<file path="config.mk">
export PLATFORM = asap7
export DESIGN_NAME = mmio_timer
export DESIGN_NICKNAME = d
export VERILOG_FILES = /design/src/rtl/mmio_timer.sv
export SDC_FILE = /design/constraint.sdc
export NUM_CORES = 1
export LEC_CHECK = 0
export BUFFER_PORTS_ARGS = -buffer_cell BUFx2_ASAP7_75t_R
export CELL_PAD_IN_SITES_DETAIL_PLACEMENT = 1
export CELL_PAD_IN_SITES_GLOBAL_PLACEMENT = 2
export CORE_ASPECT_RATIO = 0.75
export CORE_MARGIN = 3
export CORE_UTILIZATION = 40
export CORNER = BC
export DETAILED_ROUTE_END_ITERATION = 6
export PLACE_DENSITY_LB_ADDON = 0.1
export SLEW_MARGIN = 20
export SYNTH_ARGS = -nofsm -noshare
export SYNTH_HDL_FRONTEND = slang
export SYNTH_SLANG_ARGS = --single-unit
</file>
<file path="constraint.sdc">
# times in ps, capacitances in fF
create_clock -name clk -period 350 [get_ports clk]
set_input_delay 17.5 -clock clk [delete_from_list [all_inputs] [get_ports clk]]
set_output_delay 17.5 -clock clk [all_outputs]
set_load 10 [all_outputs]
</file>
<file path="src/rtl/mmio_timer.sv">
// Memory-mapped prescaled timer with compare, auto-reload and one-shot modes.
// Optional interrupt output enabled by defining MMIO_TIMER_IRQ_EN.
module mmio_timer #(
   parameter logic [8:0] BASE_ADDR = 9'h140,
   parameter int         CNT_W     = 16
) (
   input  logic        clk,
   input  logic        reset,
   input  logic [1:0]  mem_cmd,
   input  logic [8:0]  mem_addr,
   input  logic [15:0] write_data,
   output logic [15:0] read_data,
   output logic        rd_en,
   output logic        irq
);

   localparam logic [1:0] M_READ  = 2'b01;
   localparam logic [1:0] M_WRITE = 2'b10;

   typedef enum logic [1:0] {
      IDLE = 2'b00,
      RUN  = 2'b01,
      HALT = 2'b10
   } state_t;

   state_t           state;
   logic             en, auto_reload, one_shot, ie;
   logic [CNT_W-1:0] count, compare, count_inc;
   logic [2:0]       status;
   logic [7:0]       prescale, pcnt;
   logic             reload_pend;

   logic       hit, wr;
   logic [2:0] offset, w1c, flag_set;
   logic       wr_ctrl, wr_count, wr_compare, wr_status, wr_presc;
   logic       tick, tick_cnt, match_hit, ovf_hit;

   assign hit    = (mem_addr[8:3] == BASE_ADDR[8:3]);
   assign offset = mem_addr[2:0];
   assign wr     = hit && (mem_cmd == M_WRITE);
   assign rd_en  = hit && (mem_cmd == M_READ) && !reset;

   assign wr_ctrl    = wr && (offset == 3'd0);
   assign wr_count   = wr && (offset == 3'd1);
   assign wr_compare = wr && (offset == 3'd2);
   assign wr_status  = wr && (offset == 3'd3);
   assign wr_presc   = wr && (offset == 3'd4);

   // A pending reload consumes its tick, so it never raises MATCH/OVF.
   assign tick      = (state == RUN) && (pcnt >= prescale);
   assign tick_cnt  = tick && !wr_count && !reload_pend;
   assign count_inc = count + CNT_W'(1);
   assign match_hit = tick_cnt && (count_inc == compare);
   assign ovf_hit   = tick_cnt && (count_inc == '0);

   assign w1c      = wr_status ? write_data[2:0] : 3'b000;
   assign flag_set = {match_hit && one_shot, ovf_hit, match_hit};

   always_ff @(posedge clk or posedge reset) begin
      if (reset) begin
         state       <= IDLE;
         en          <= 1'b0;
         auto_reload <= 1'b0;
         one_shot    <= 1'b0;
         count       <= '0;
         compare     <= '0;
         status      <= 3'b000;
         prescale    <= 8'h00;
         pcnt        <= 8'h00;
         reload_pend <= 1'b0;
      end else begin
         if (wr_ctrl) begin
            en          <= write_data[0];
            auto_reload <= write_data[1];
            one_shot    <= write_data[2];
         end
         if (wr_compare) compare <= write_data[CNT_W-1:0];
         if (wr_presc) prescale <= write_data[7:0];

         if (wr_count) pcnt <= 8'h00;
         else if (state == RUN) pcnt <= tick ? 8'h00 : pcnt + 8'd1;

         if (wr_count) begin
            count       <= write_data[CNT_W-1:0];
            reload_pend <= 1'b0;
         end else if (tick) begin
            if (reload_pend) begin
               count       <= '0;
               reload_pend <= 1'b0;
            end else begin
               count <= count_inc;
               if (match_hit && auto_reload && !one_shot)
                  reload_pend <= 1'b1;
            end
         end

         status <= (status & ~w1c) | flag_set;

         case (state)
            IDLE: if (wr_ctrl && write_data[0]) state <= RUN;
            RUN: begin
               if (wr_ctrl && !write_data[0]) state <= IDLE;
               else if (match_hit && one_shot) state <= HALT;
            end
            HALT: if (wr_ctrl) state <= write_data[0] ? RUN : IDLE;
            default: state <= IDLE;
         endcase
      end
   end

`ifdef MMIO_TIMER_IRQ_EN
   always_ff @(posedge clk or posedge reset) begin
      if (reset) begin
         ie  <= 1'b0;
         irq <= 1'b0;
      end else begin
         if (wr_ctrl) ie <= write_data[3];
         irq <= ie & (status[0] | status[1]);
      end
   end
`else
   assign ie  = 1'b0;
   assign irq = 1'b0;
`endif

   always_comb begin
      read_data = 16'h0000;
      if (rd_en) begin
         case (offset)
            3'd0:    read_data = {12'h000, ie, one_shot, auto_reload, en};
            3'd1:    read_data = 16'(count);
            3'd2:    read_data = 16'(compare);
            3'd3:    read_data = {10'h000, state, 1'b0, status};
            3'd4:    read_data = {8'h00, prescale};
            default: read_data = 16'h0000;
         endcase
      end
   end

endmodule

</file>
==> results of run 1 <==
[power by group through the flow]
stage	Combinational, mW	Clock [mW]	Sequential (mW)
floorplan	0.0647	0	0.198
global placement	0.0741	0	0.202
detailed placement	0.0745	0	0.202
CTS	0.0822	0.206	0.197
global route	0.0865	0.213	0.198
finish	0.0824	0.201	0.197
[cells by family after synthesis]
group           after synthesis  synth area share [%]
flops                        57                  35.1
xor+xnor                     26                  6.78
compound gates              133                  25.9
buf+inv                      71                  7.09
fa+ha+maj                     1                 0.213
simple gates                160                  24.7
other cells                   2                 0.142
[cell usage after synthesis, drive strengths merged (3+ instances only)]
library cell | number | area [sq um]
OR5 | 4 | 0.467
OA21 | 32 | 3.27
AO22 | 4 | 0.525
AO222 | 3 | 0.525
XOR2 | 4 | 0.642
AND2 | 13 | 1.14
OR3 | 19 | 1.85
XNOR2 | 22 | 3.53
AND4 | 5 | 0.525
OA211 | 11 | 1.28
NAND3 | 4 | 0.642
AND3 | 16 | 1.40
NAND2 | 42 | 3.67
OR2 | 11 | 1.02
AO32 | 6 | 0.700
DFFASRHQN | 57 | 21.6
AO221 | 7 | 1.02
BUF | 29 | 2.52
OA222 | 4 | 0.700
NOR2 | 27 | 2.36
INV | 42 | 1.84
OR4 | 15 | 1.57
AO21 | 26 | 2.29
OA22 | 21 | 3.06
OAI21 | 8 | 0.933
AOI21 | 5 | 0.583
AOI211 | 4 | 0.700
[routing by layer]
layer / global-route usage (%) / vias up / part of all wire, % / routed length, um
M4: 2.11 / 48 / 9.1 / 152
M3: 10.4 / 242 / 44 / 740
M7: 0 / - / 0 / 0
M1: - / 1782 / - / -
M2: 13.9 / 2761 / 42 / 703
M6: 0 / 0 / 0 / 0
M5: 2.15 / 0 / 4.4 / 73
[cells in the final DEF (no fill, tap or decap), types with 13 or more instances in the layout]
cell,n
DFFASRHQNx1,57
XNOR2x2,22
BUFx2,77
OA21x2,32
OA22x2,21
NAND2x1,42
AO21x1,25
AND3x1,16
INVx1,42
NOR2x1,27
AND2x2,13
TIEHIx1,57
[flip-flops by register name (all words and copies together) (netlist names)]
register,count
en,1
state,2
status,3
pcnt,8
reload_pend,1
auto_reload,1
one_shot,1
prescale,8
compare,16
count,16
[final timing paths]
kind / endpoint / cells after the start / slack [ps]
worst min-delay path: prescale[2]$_DFFE_PP0P_ / 3 / 4
worst max-delay path: state[0]$_DFFE_PP0P_ / 7 / 37
min in group asynchronous: prescale[3]$_DFFE_PP0P_ / 3 / 10
max in group asynchronous: pcnt[6]$_DFFE_PP0P_ / 3 / 298
worst max register to register: state[0]$_DFFE_PP0P_ / 7 / 37
worst min register to register: en$_DFFE_PP0P_ / 1 / 43
[worst min-delay path: stages]
cell    delay (ps)
BUFx2           10
BUFx2           18
OA21x2          18
[per-stage QoR]
step	worst slack (ps)	total power, mW	instances	hold slack (ps)	cell area (sq um)
after floorplan	63.8	0.262	506	20.4	64.0
after global placement	45.3	0.276	602	33.9	67.3
after detailed placement	41.8	0.277	602	34.2	67.3
after CTS	39.0	0.485	649	0.0990	71.2
after global routing	29.1	0.497	650	1.59	71.3
final	37.2	0.481	650	3.89	71.3
[final cells by class]
cell class / count / share of cell area, %
tie cells: 58 / 3.56
flip-flops and latches: 57 / 30.3
clock buffers: 10 / 1.62
clock inverters: 6 / 0.695
repair buffers: 81 / 8.37
inverters: 42 / 2.58
multi-input cells: 320 / 49.8
well taps: 76 / 3.11
==> impl_metrics.yaml, run 1 <==
run_status:
  status: "complete, no violations"
power_and_ir_drop:
  clkPwrFrac_pct: 41.9
  p_sw_mw: 0.162
  total_leakage_power_nw: 41.1
  powerDensity_nw_per_um2: 6740
  combPwrFrac_pct: 17.2
  seqPwrFrac_pct: 41.0
  p_sw_share_pct: 33.7
  vdd_ir_drop_max_mv: 1.99
  power.internal_mw: 0.319
sta:
  finClkSkew_ps: 3.22
  rsz0062_at_grt: "false"
  setup_viol: 0
  hold_viol_final: 0
  slew_headroom_pct: 53.4
  max_freq_ghz: 3.20
  timing.final.crit_period_ps: 313
  tightest_slew_ps: 149
  drv_slew: 0
  fin_tns_setup_ps: 0
  timing.final.crit_share_pct: 89.4
logic_synthesis:
  netlist_area_sq_um: 61.5
  synth_ff_type: "DFFASRHQNx1"
  synth_area_per_cell_sq_um: 0.137
  ys_seq_area_share_pct: 35.1
  ys_ff_latch: 57
  netlist_instances: 450
  yosysWarnings: 1
  synthArstFlopShare_pct: 100
  synth_cell_types: 44
critical_path:
  max_stage_delay_ps: 60
  rr_startpoint: "count[0]$_DFFE_PP0P_"
  end_kind: "flop"
  cp.arrival_ps: 347
  cp.buffers_inverters: 0
  crit_fanout: 11
  critPathKind: "reg -> reg"
  crit_chain: "OR5x1 > OR4x2 > OR3x4 > OA211x2 > NAND3x1 > OR5x1 > AO32x1"
  cp_common_cell: "OR5x1"
  start_kind: "flop"
  cp_slowest_cell: "DFFASRHQNx1"
  critical-path-top-delay-family: "simple AND/OR/NAND/NOR gates"
  startpoint: "count[0]$_DFFE_PP0P_"
  crit_required_ps: 384
worst_hold_path:
  hold_path.startpoint: "write_data[2]"
  worstHoldPathType: "in -> reg"
finish:
  multi_input_area_sq_um: 35.5
  final_util_pct: 48.7
  nets: 598
  diodes: 0
  seq_area_sq_um: 21.6
  syn_to_final_growth_pct: 15.9
  drive_gt1_share_pct: 40.4
  nFillCells: 1016
place:
  place.gp.congestion: 0.559
  port_buffers: 45
  hpwl_um: 1230
detailed_routing:
  num_vias: 4833
  drt-initial-drc-count: 155
  ant_nets: 0
  first_pass_iters: 4
  drc: 0
  totalWireLength_um: 1670
  wire_per_inst_um: 2.57
  vias_per_cell: 7.44
floorplanning:
  placementRows: 38
  die_area_sq_um: 340
  die_x_um: 20.3
  die_h_um: 16.7
  start_util_pct: 42.1
  core_sq_um: 146
  pin_count: 47
grt:
  grt-ovfl-total: 0
  gr-usage-all-layers_pct: 5.83
  grt_pass1_vias: 4517
  grt_max_degree: 58
  grt_pass1_wl_um: 2490
clock_tree:
  clk_latency_ps: 48
  clock-sinks: 57
  path_clk_slew_ps: 17
  cts_resized: 0
  cts_root_buf: "BUFx4"
  cts_htree_levels: 3
  cts_hold_buf: 31
  cts_tree: "built"
  cts_setup_buffers: 0
  clk_path_buf_depth: 2
  cts_buffers: 9
flow_run:
  drv_cap: 0
No activity file was read; power rests on OpenSTA's default activity.
==> run 2: changes to the inputs <==
Settings changed: CORE_ASPECT_RATIO 0.75 to 1.1.
==> run 2 against run 1 <==
Core utilization fell by 0.35 points. Sequential power barely moved. Clock-buffer cell count rose by 6. Non-clock buffer count did not move. Critical path depth did not move. Register-to-register slack got worse by 3 ps. Cell count rose by 2.8%. Critical path type unchanged.
==> impl_metrics.yaml, run 2 (synthesized netlist as in run 1, its figures left out) <==
worst_hold_path:
  holdPathStages: 3
  worstHoldPathType: "in -> reg"
  hold_path.startpoint: "write_data[6]"
  min_to: "count[6]$_DFFE_PP0P_"
detailed_routing:
  num_vias: 4801
  totalWireLength_um: 1680
  ant_nets: 0
  wire_per_inst_um: 2.51
  drt-initial-drc-count: 80
  vias_per_cell: 7.19
  first_pass_iters: 4
  drc: 0
critical_path:
  r2r_cells: 7
  cp_slowest_cell: "DFFASRHQNx1"
  cp_common_cell: "OR5x1"
  reg2reg_to: "state[0]$_DFFE_PP0P_"
  cp.arrival_ps: 350
  critPathKind: "reg -> reg"
  crit_required_ps: 384
  crit_fanout: 11
  end_kind: "flop"
  rr_startpoint: "count[0]$_DFFE_PP0P_"
  max_stage_delay_ps: 61
  start_kind: "flop"
  r2r_slack_ps: 34
  crit_chain: "OR5x1 > OR4x2 > OR3x4 > OA211x2 > NAND3x1 > OR5x1 > AO32x1"
clock_tree:
  clock-sinks: 57
  path_clk_slew_ps: 16
  clk_path_buf_depth: 2
  cts_htree_levels: 3
  cts_setup_buffers: 0
  clk_latency_ps: 47
  cts_tree: "built"
  cts_buffers: 9
  cts_root_buf: "BUFx4"
finish:
  drive_gt1_share_pct: 40.4
  stdcell_count: 668
  syn_to_final_growth_pct: 17.5
  multi_input_area_sq_um: 35.5
  seq_area_sq_um: 21.6
  final_cell_mix: "79 x BUFx2, 57 x DFFASRHQNx1, 57 x TIEHIx1, 42 x INVx1, 42 x NAND2x1"
  layout.cells.most_common: "BUFx2"
  reg_top3: "compare x16, count x16"
  nFillCells: 1042
  diodes: 0
  nets: 598
floorplanning:
  pin_count: 47
  die_h_um: 19.0
  placementRows: 47
  core_sq_um: 149
  die_x_um: 17.8
  start_util_pct: 41.2
  die_area_sq_um: 339
power_and_ir_drop:
  total_leakage_power_nw: 41.6
  finalPower_mw: 0.527
  powerDensity_nw_per_um2: 7290
  vdd_ir_drop_max_mv: 1.54
run_status:
  status: "complete, no violations"
place:
  hpwl_um: 1230
  pre_cts_ws_ps: 39.4
  place.gp.congestion: 0.550
  place_inst: 620
  port_buffers: 45
grt:
  gr-usage-all-layers_pct: 6.00
  grt-ovfl-total: 0
  grt_pass1_wl_um: 2590
  grt_pass1_vias: 4612
  grt_max_degree: 58
flow_run:
  drv_cap: 0
sta:
  max_freq_ghz: 3.16
  finClkSkew_ps: 2.94
  drv_slew: 0
  rsz0062_at_grt: "false"
  setup_viol: 0
  tightest_slew_ps: 148
  fin_ws_ps: 33.8
  fin_tns_setup_ps: 0
  hold_viol_final: 0
  timing.final.crit_share_pct: 90.4
  timing.final.crit_period_ps: 316
  hold_ws_ps: 2.55
  slew_headroom_pct: 53.7
run 2: cell types whose count changed in the layout (fill, tap and decap cells not counted), sizes merged:
cell,delta
BUF,+6
INV,-6
run 2: power by group:
group | switching [mW] | internal [mW] | total [mW]
registers | 0.00948 | 0.188 | 0.197
logic | 0.0423 | 0.0406 | 0.0829
clock network | 0.0955 | 0.151 | 0.247
run 2: metal layers:
metal  global-route usage, %  vias up  routed length, um
M2                      13.1     2784                678
M6                         0        0                  0
M3                      12.3      205                832
M1                         -     1782                  -
M5                      1.54        0                 46
M7                         0        -                  0
M4                      2.10       30                121
run 2: area by class of cell:
class / instances / share of cell area (%)
Inverter: 42 / 2.54
Timing Repair Buffer: 81 / 8.25
Sequential cell: 57 / 29.9
Multi-Input combinational cell: 320 / 49.1
Tie cell: 58 / 3.51
Tap cell: 94 / 3.79
Clock buffer: 16 / 2.93
run 2: worst max path at each step:
stage / start / endpoint / slack [ps] / cells past startpoint
after floorplan: count[3]$_DFFE_PP0P_ / state[1]$_DFFE_PP0P_ / 64 / 9
final: count[0]$_DFFE_PP0P_ / state[0]$_DFFE_PP0P_ / 34 / 7
after global routing: count[0]$_DFFE_PP0P_ / state[0]$_DFFE_PP0P_ / 28 / 7
after CTS: count[0]$_DFFE_PP0P_ / state[0]$_DFFE_PP0P_ / 36 / 7
after detailed placement: count[0]$_DFFE_PP0P_ / state[0]$_DFFE_PP0P_ / 39 / 7
after global placement: count[0]$_DFFE_PP0P_ / state[1]$_DFFE_PP0P_ / 43 / 7
run 2: metrics by stage:
stage	utilization, %	instance area, sq um
floorplan	-	64.0
global placement	45.4	67.8
detailed placement	45.4	67.8
CTS	48.3	72.2
global route	48.4	72.3
finish	48.4	72.3
run 2: what timing repair did:
item | CTS | global route
hold endpoints to repair | 44 | 1
gates resized for setup | 0 | 0
hold buffers | 31 | 1
run 2: critical path: cells and delay by family (launching register included):
family,cells,cell delay (ps)
and+or+nand+nor,5,188
DFF,1,61
AOI/OAI and AO/OA,2,48
==> run 3: changes to the inputs <==
Clock period 350 ps to 299 ps, I/O delays scaled along.
==> run 3 against run 2 <==
Largest power group unchanged. Critical endpoint unchanged. Total power grew 8.1%. Via count is 0.79% higher. Non-clock buffer count rose by 14. Register-to-register slack worse by 15 ps. Largest cell class unchanged.
==> impl_metrics.yaml, run 3 (synthesized netlist as in run 1, its figures left out) <==
critical_path:
  critical-path-top-delay-family: "simple AND/OR/NAND/NOR gates"
  crit_required_ps: 332
  max_stage_delay_ps: 49
  cp_slowest_cell: "OR4x2"
  critPathKind: "reg -> reg"
  r2r_cells: 7
  cp.buffers_inverters: 0
  crit_chain: "OR5x1 > OR4x2 > OR3x4 > OA211x2 > NAND3x1 > OR5x1 > AO32x1"
  crit_cells: 7
  cp_common_cell: "OR5x1"
  cp.arrival_ps: 314
  end_kind: "flop"
  start_kind: "flop"
  crit_fanout: 8
  startpoint: "count[3]$_DFFE_PP0P_"
  rr_startpoint: "count[3]$_DFFE_PP0P_"
sta:
  timing.final.crit_period_ps: 281
  rsz0062_at_grt: "false"
  setup_viol: 0
  finClkSkew_ps: 2.67
  fin_tns_setup_ps: 0
  fin_ws_ps: 18.3
  drv_slew: 0
  max_freq_ghz: 3.56
  hold_viol_final: 0
  hold_ws_ps: 1.85
  tightest_slew_ps: 155
  slew_headroom_pct: 51.7
  timing.final.crit_share_pct: 93.9
clock_tree:
  clock-sinks: 57
  cts_hold_buf: 34
  cts_resized: 0
  path_clk_slew_ps: 16
  clk_path_buf_depth: 2
  cts_setup_buffers: 0
  cts_htree_levels: 3
  cts_tree: "built"
  clk_latency_ps: 47
  cts_root_buf: "BUFx4"
  cts_buffers: 9
place:
  port_buffers: 45
  place_inst: 632
  place_area_sq_um: 68.9
  hpwl_um: 1270
  place.gp.congestion: 0.567
  pre_cts_ws_ps: 23.8
detailed_routing:
  wire_per_inst_um: 2.52
  drc: 0
  num_vias: 4839
  drt-initial-drc-count: 86
  vias_per_cell: 7.10
  first_pass_iters: 3
  ant_nets: 0
  totalWireLength_um: 1720
worst_hold_path:
  holdPathStages: 3
  worstHoldPathType: "in -> reg"
  hold_path.startpoint: "write_data[2]"
finish:
  syn_to_final_growth_pct: 18.7
  drive_gt1_share_pct: 41.8
  reg_top3: "compare x16, count x16"
  nFillCells: 1042
  diodes: 0
  nets: 612
  stdcell_count: 682
  fin_area_sq_um: 73.1
  layout.cells.most_common: "BUFx2"
  final_cell_mix: "80 x BUFx2, 57 x DFFASRHQNx1, 57 x TIEHIx1, 42 x INVx1, 42 x NAND2x1"
floorplanning:
  start_util_pct: 41.2
  pin_count: 47
  die_x_um: 17.8
  die_area_sq_um: 339
  die_h_um: 19.0
  core_sq_um: 149
  placementRows: 47
power_and_ir_drop:
  powerDensity_nw_per_um2: 7790
  total_leakage_power_nw: 43.0
  vdd_ir_drop_max_mv: 2.25
grt:
  gr-usage-all-layers_pct: 6.07
  grt-ovfl-total: 0
  grt_max_degree: 58
  grt_pass1_vias: 4749
  grt_pass1_wl_um: 2610
flow_run:
  drv_cap: 0
run_status:
  status: "complete, no violations"
## run 3: changes by cell type in the layout (fill, tap and decap cells not counted)
cell    before  now
BUFx12       3    1
BUFx3        4   16
INVx4        0    1
INVx3        0    3
BUFx2       79   80
BUFx8        2    1
## run 3: layout make-up
| class | instances | area (sq um) | share of cell area, % |
|---|---|---|---|
| multi-input cells | 320 | 35.5 | 48.6 |
| flip-flops and latches | 57 | 21.6 | 29.6 |
| repair buffers | 95 | 7.16 | 9.80 |
| well taps | 94 | 2.74 | 3.75 |
| tie cells | 58 | 2.54 | 3.47 |
| inverters | 42 | 1.84 | 2.51 |
| clock buffers | 12 | 1.40 | 1.92 |
| clock inverters | 4 | 0.306 | 0.419 |
## run 3: path summary, 6_finish.rpt
| check | endpoint | slack, ps |
|---|---|---|
| max | state[0]$_DFFE_PP0P_ | 18 |
| min | prescale[2]$_DFFE_PP0P_ | 2 |
| max reg2reg | state[0]$_DFFE_PP0P_ | 18 |
| min reg2reg | en$_DFFE_PP0P_ | 41 |
| max in group asynchronous | count[14]$_DFFE_PP0P_ | 248 |
| min in group asynchronous | pcnt[2]$_DFFE_PP0P_ | 6 |
## run 3: worst min-delay path, cell delays in order
cell	delay (ps)
BUFx2	11
BUFx2	17
OA21x2	18
## run 3: layer usage
| metal | wire length, um | track usage, % |
|---|---|---|
| M2 | 691 | 12.9 |
| M3 | 859 | 12.7 |
| M4 | 118 | 1.92 |
| M5 | 49 | 1.84 |
| M6 | 0 | 0 |
| M7 | 0 | 0 |
## run 3: stage by stage
step	power [mW]	util, %
after floorplan	0.307	-
after global placement	0.326	46.1
after detailed placement	0.327	46.1
after CTS	0.571	48.9
after global routing	0.586	48.9
final	0.570	48.9
## run 3: power breakdown
group / switching, mW / internal, mW / total, mW / leakage (nW)
logic: 0.0539 / 0.0503 / 0.104 / 35.0
registers: 0.00734 / 0.220 / 0.227 / 6.67
clock network: 0.118 / 0.120 / 0.238 / 1.32
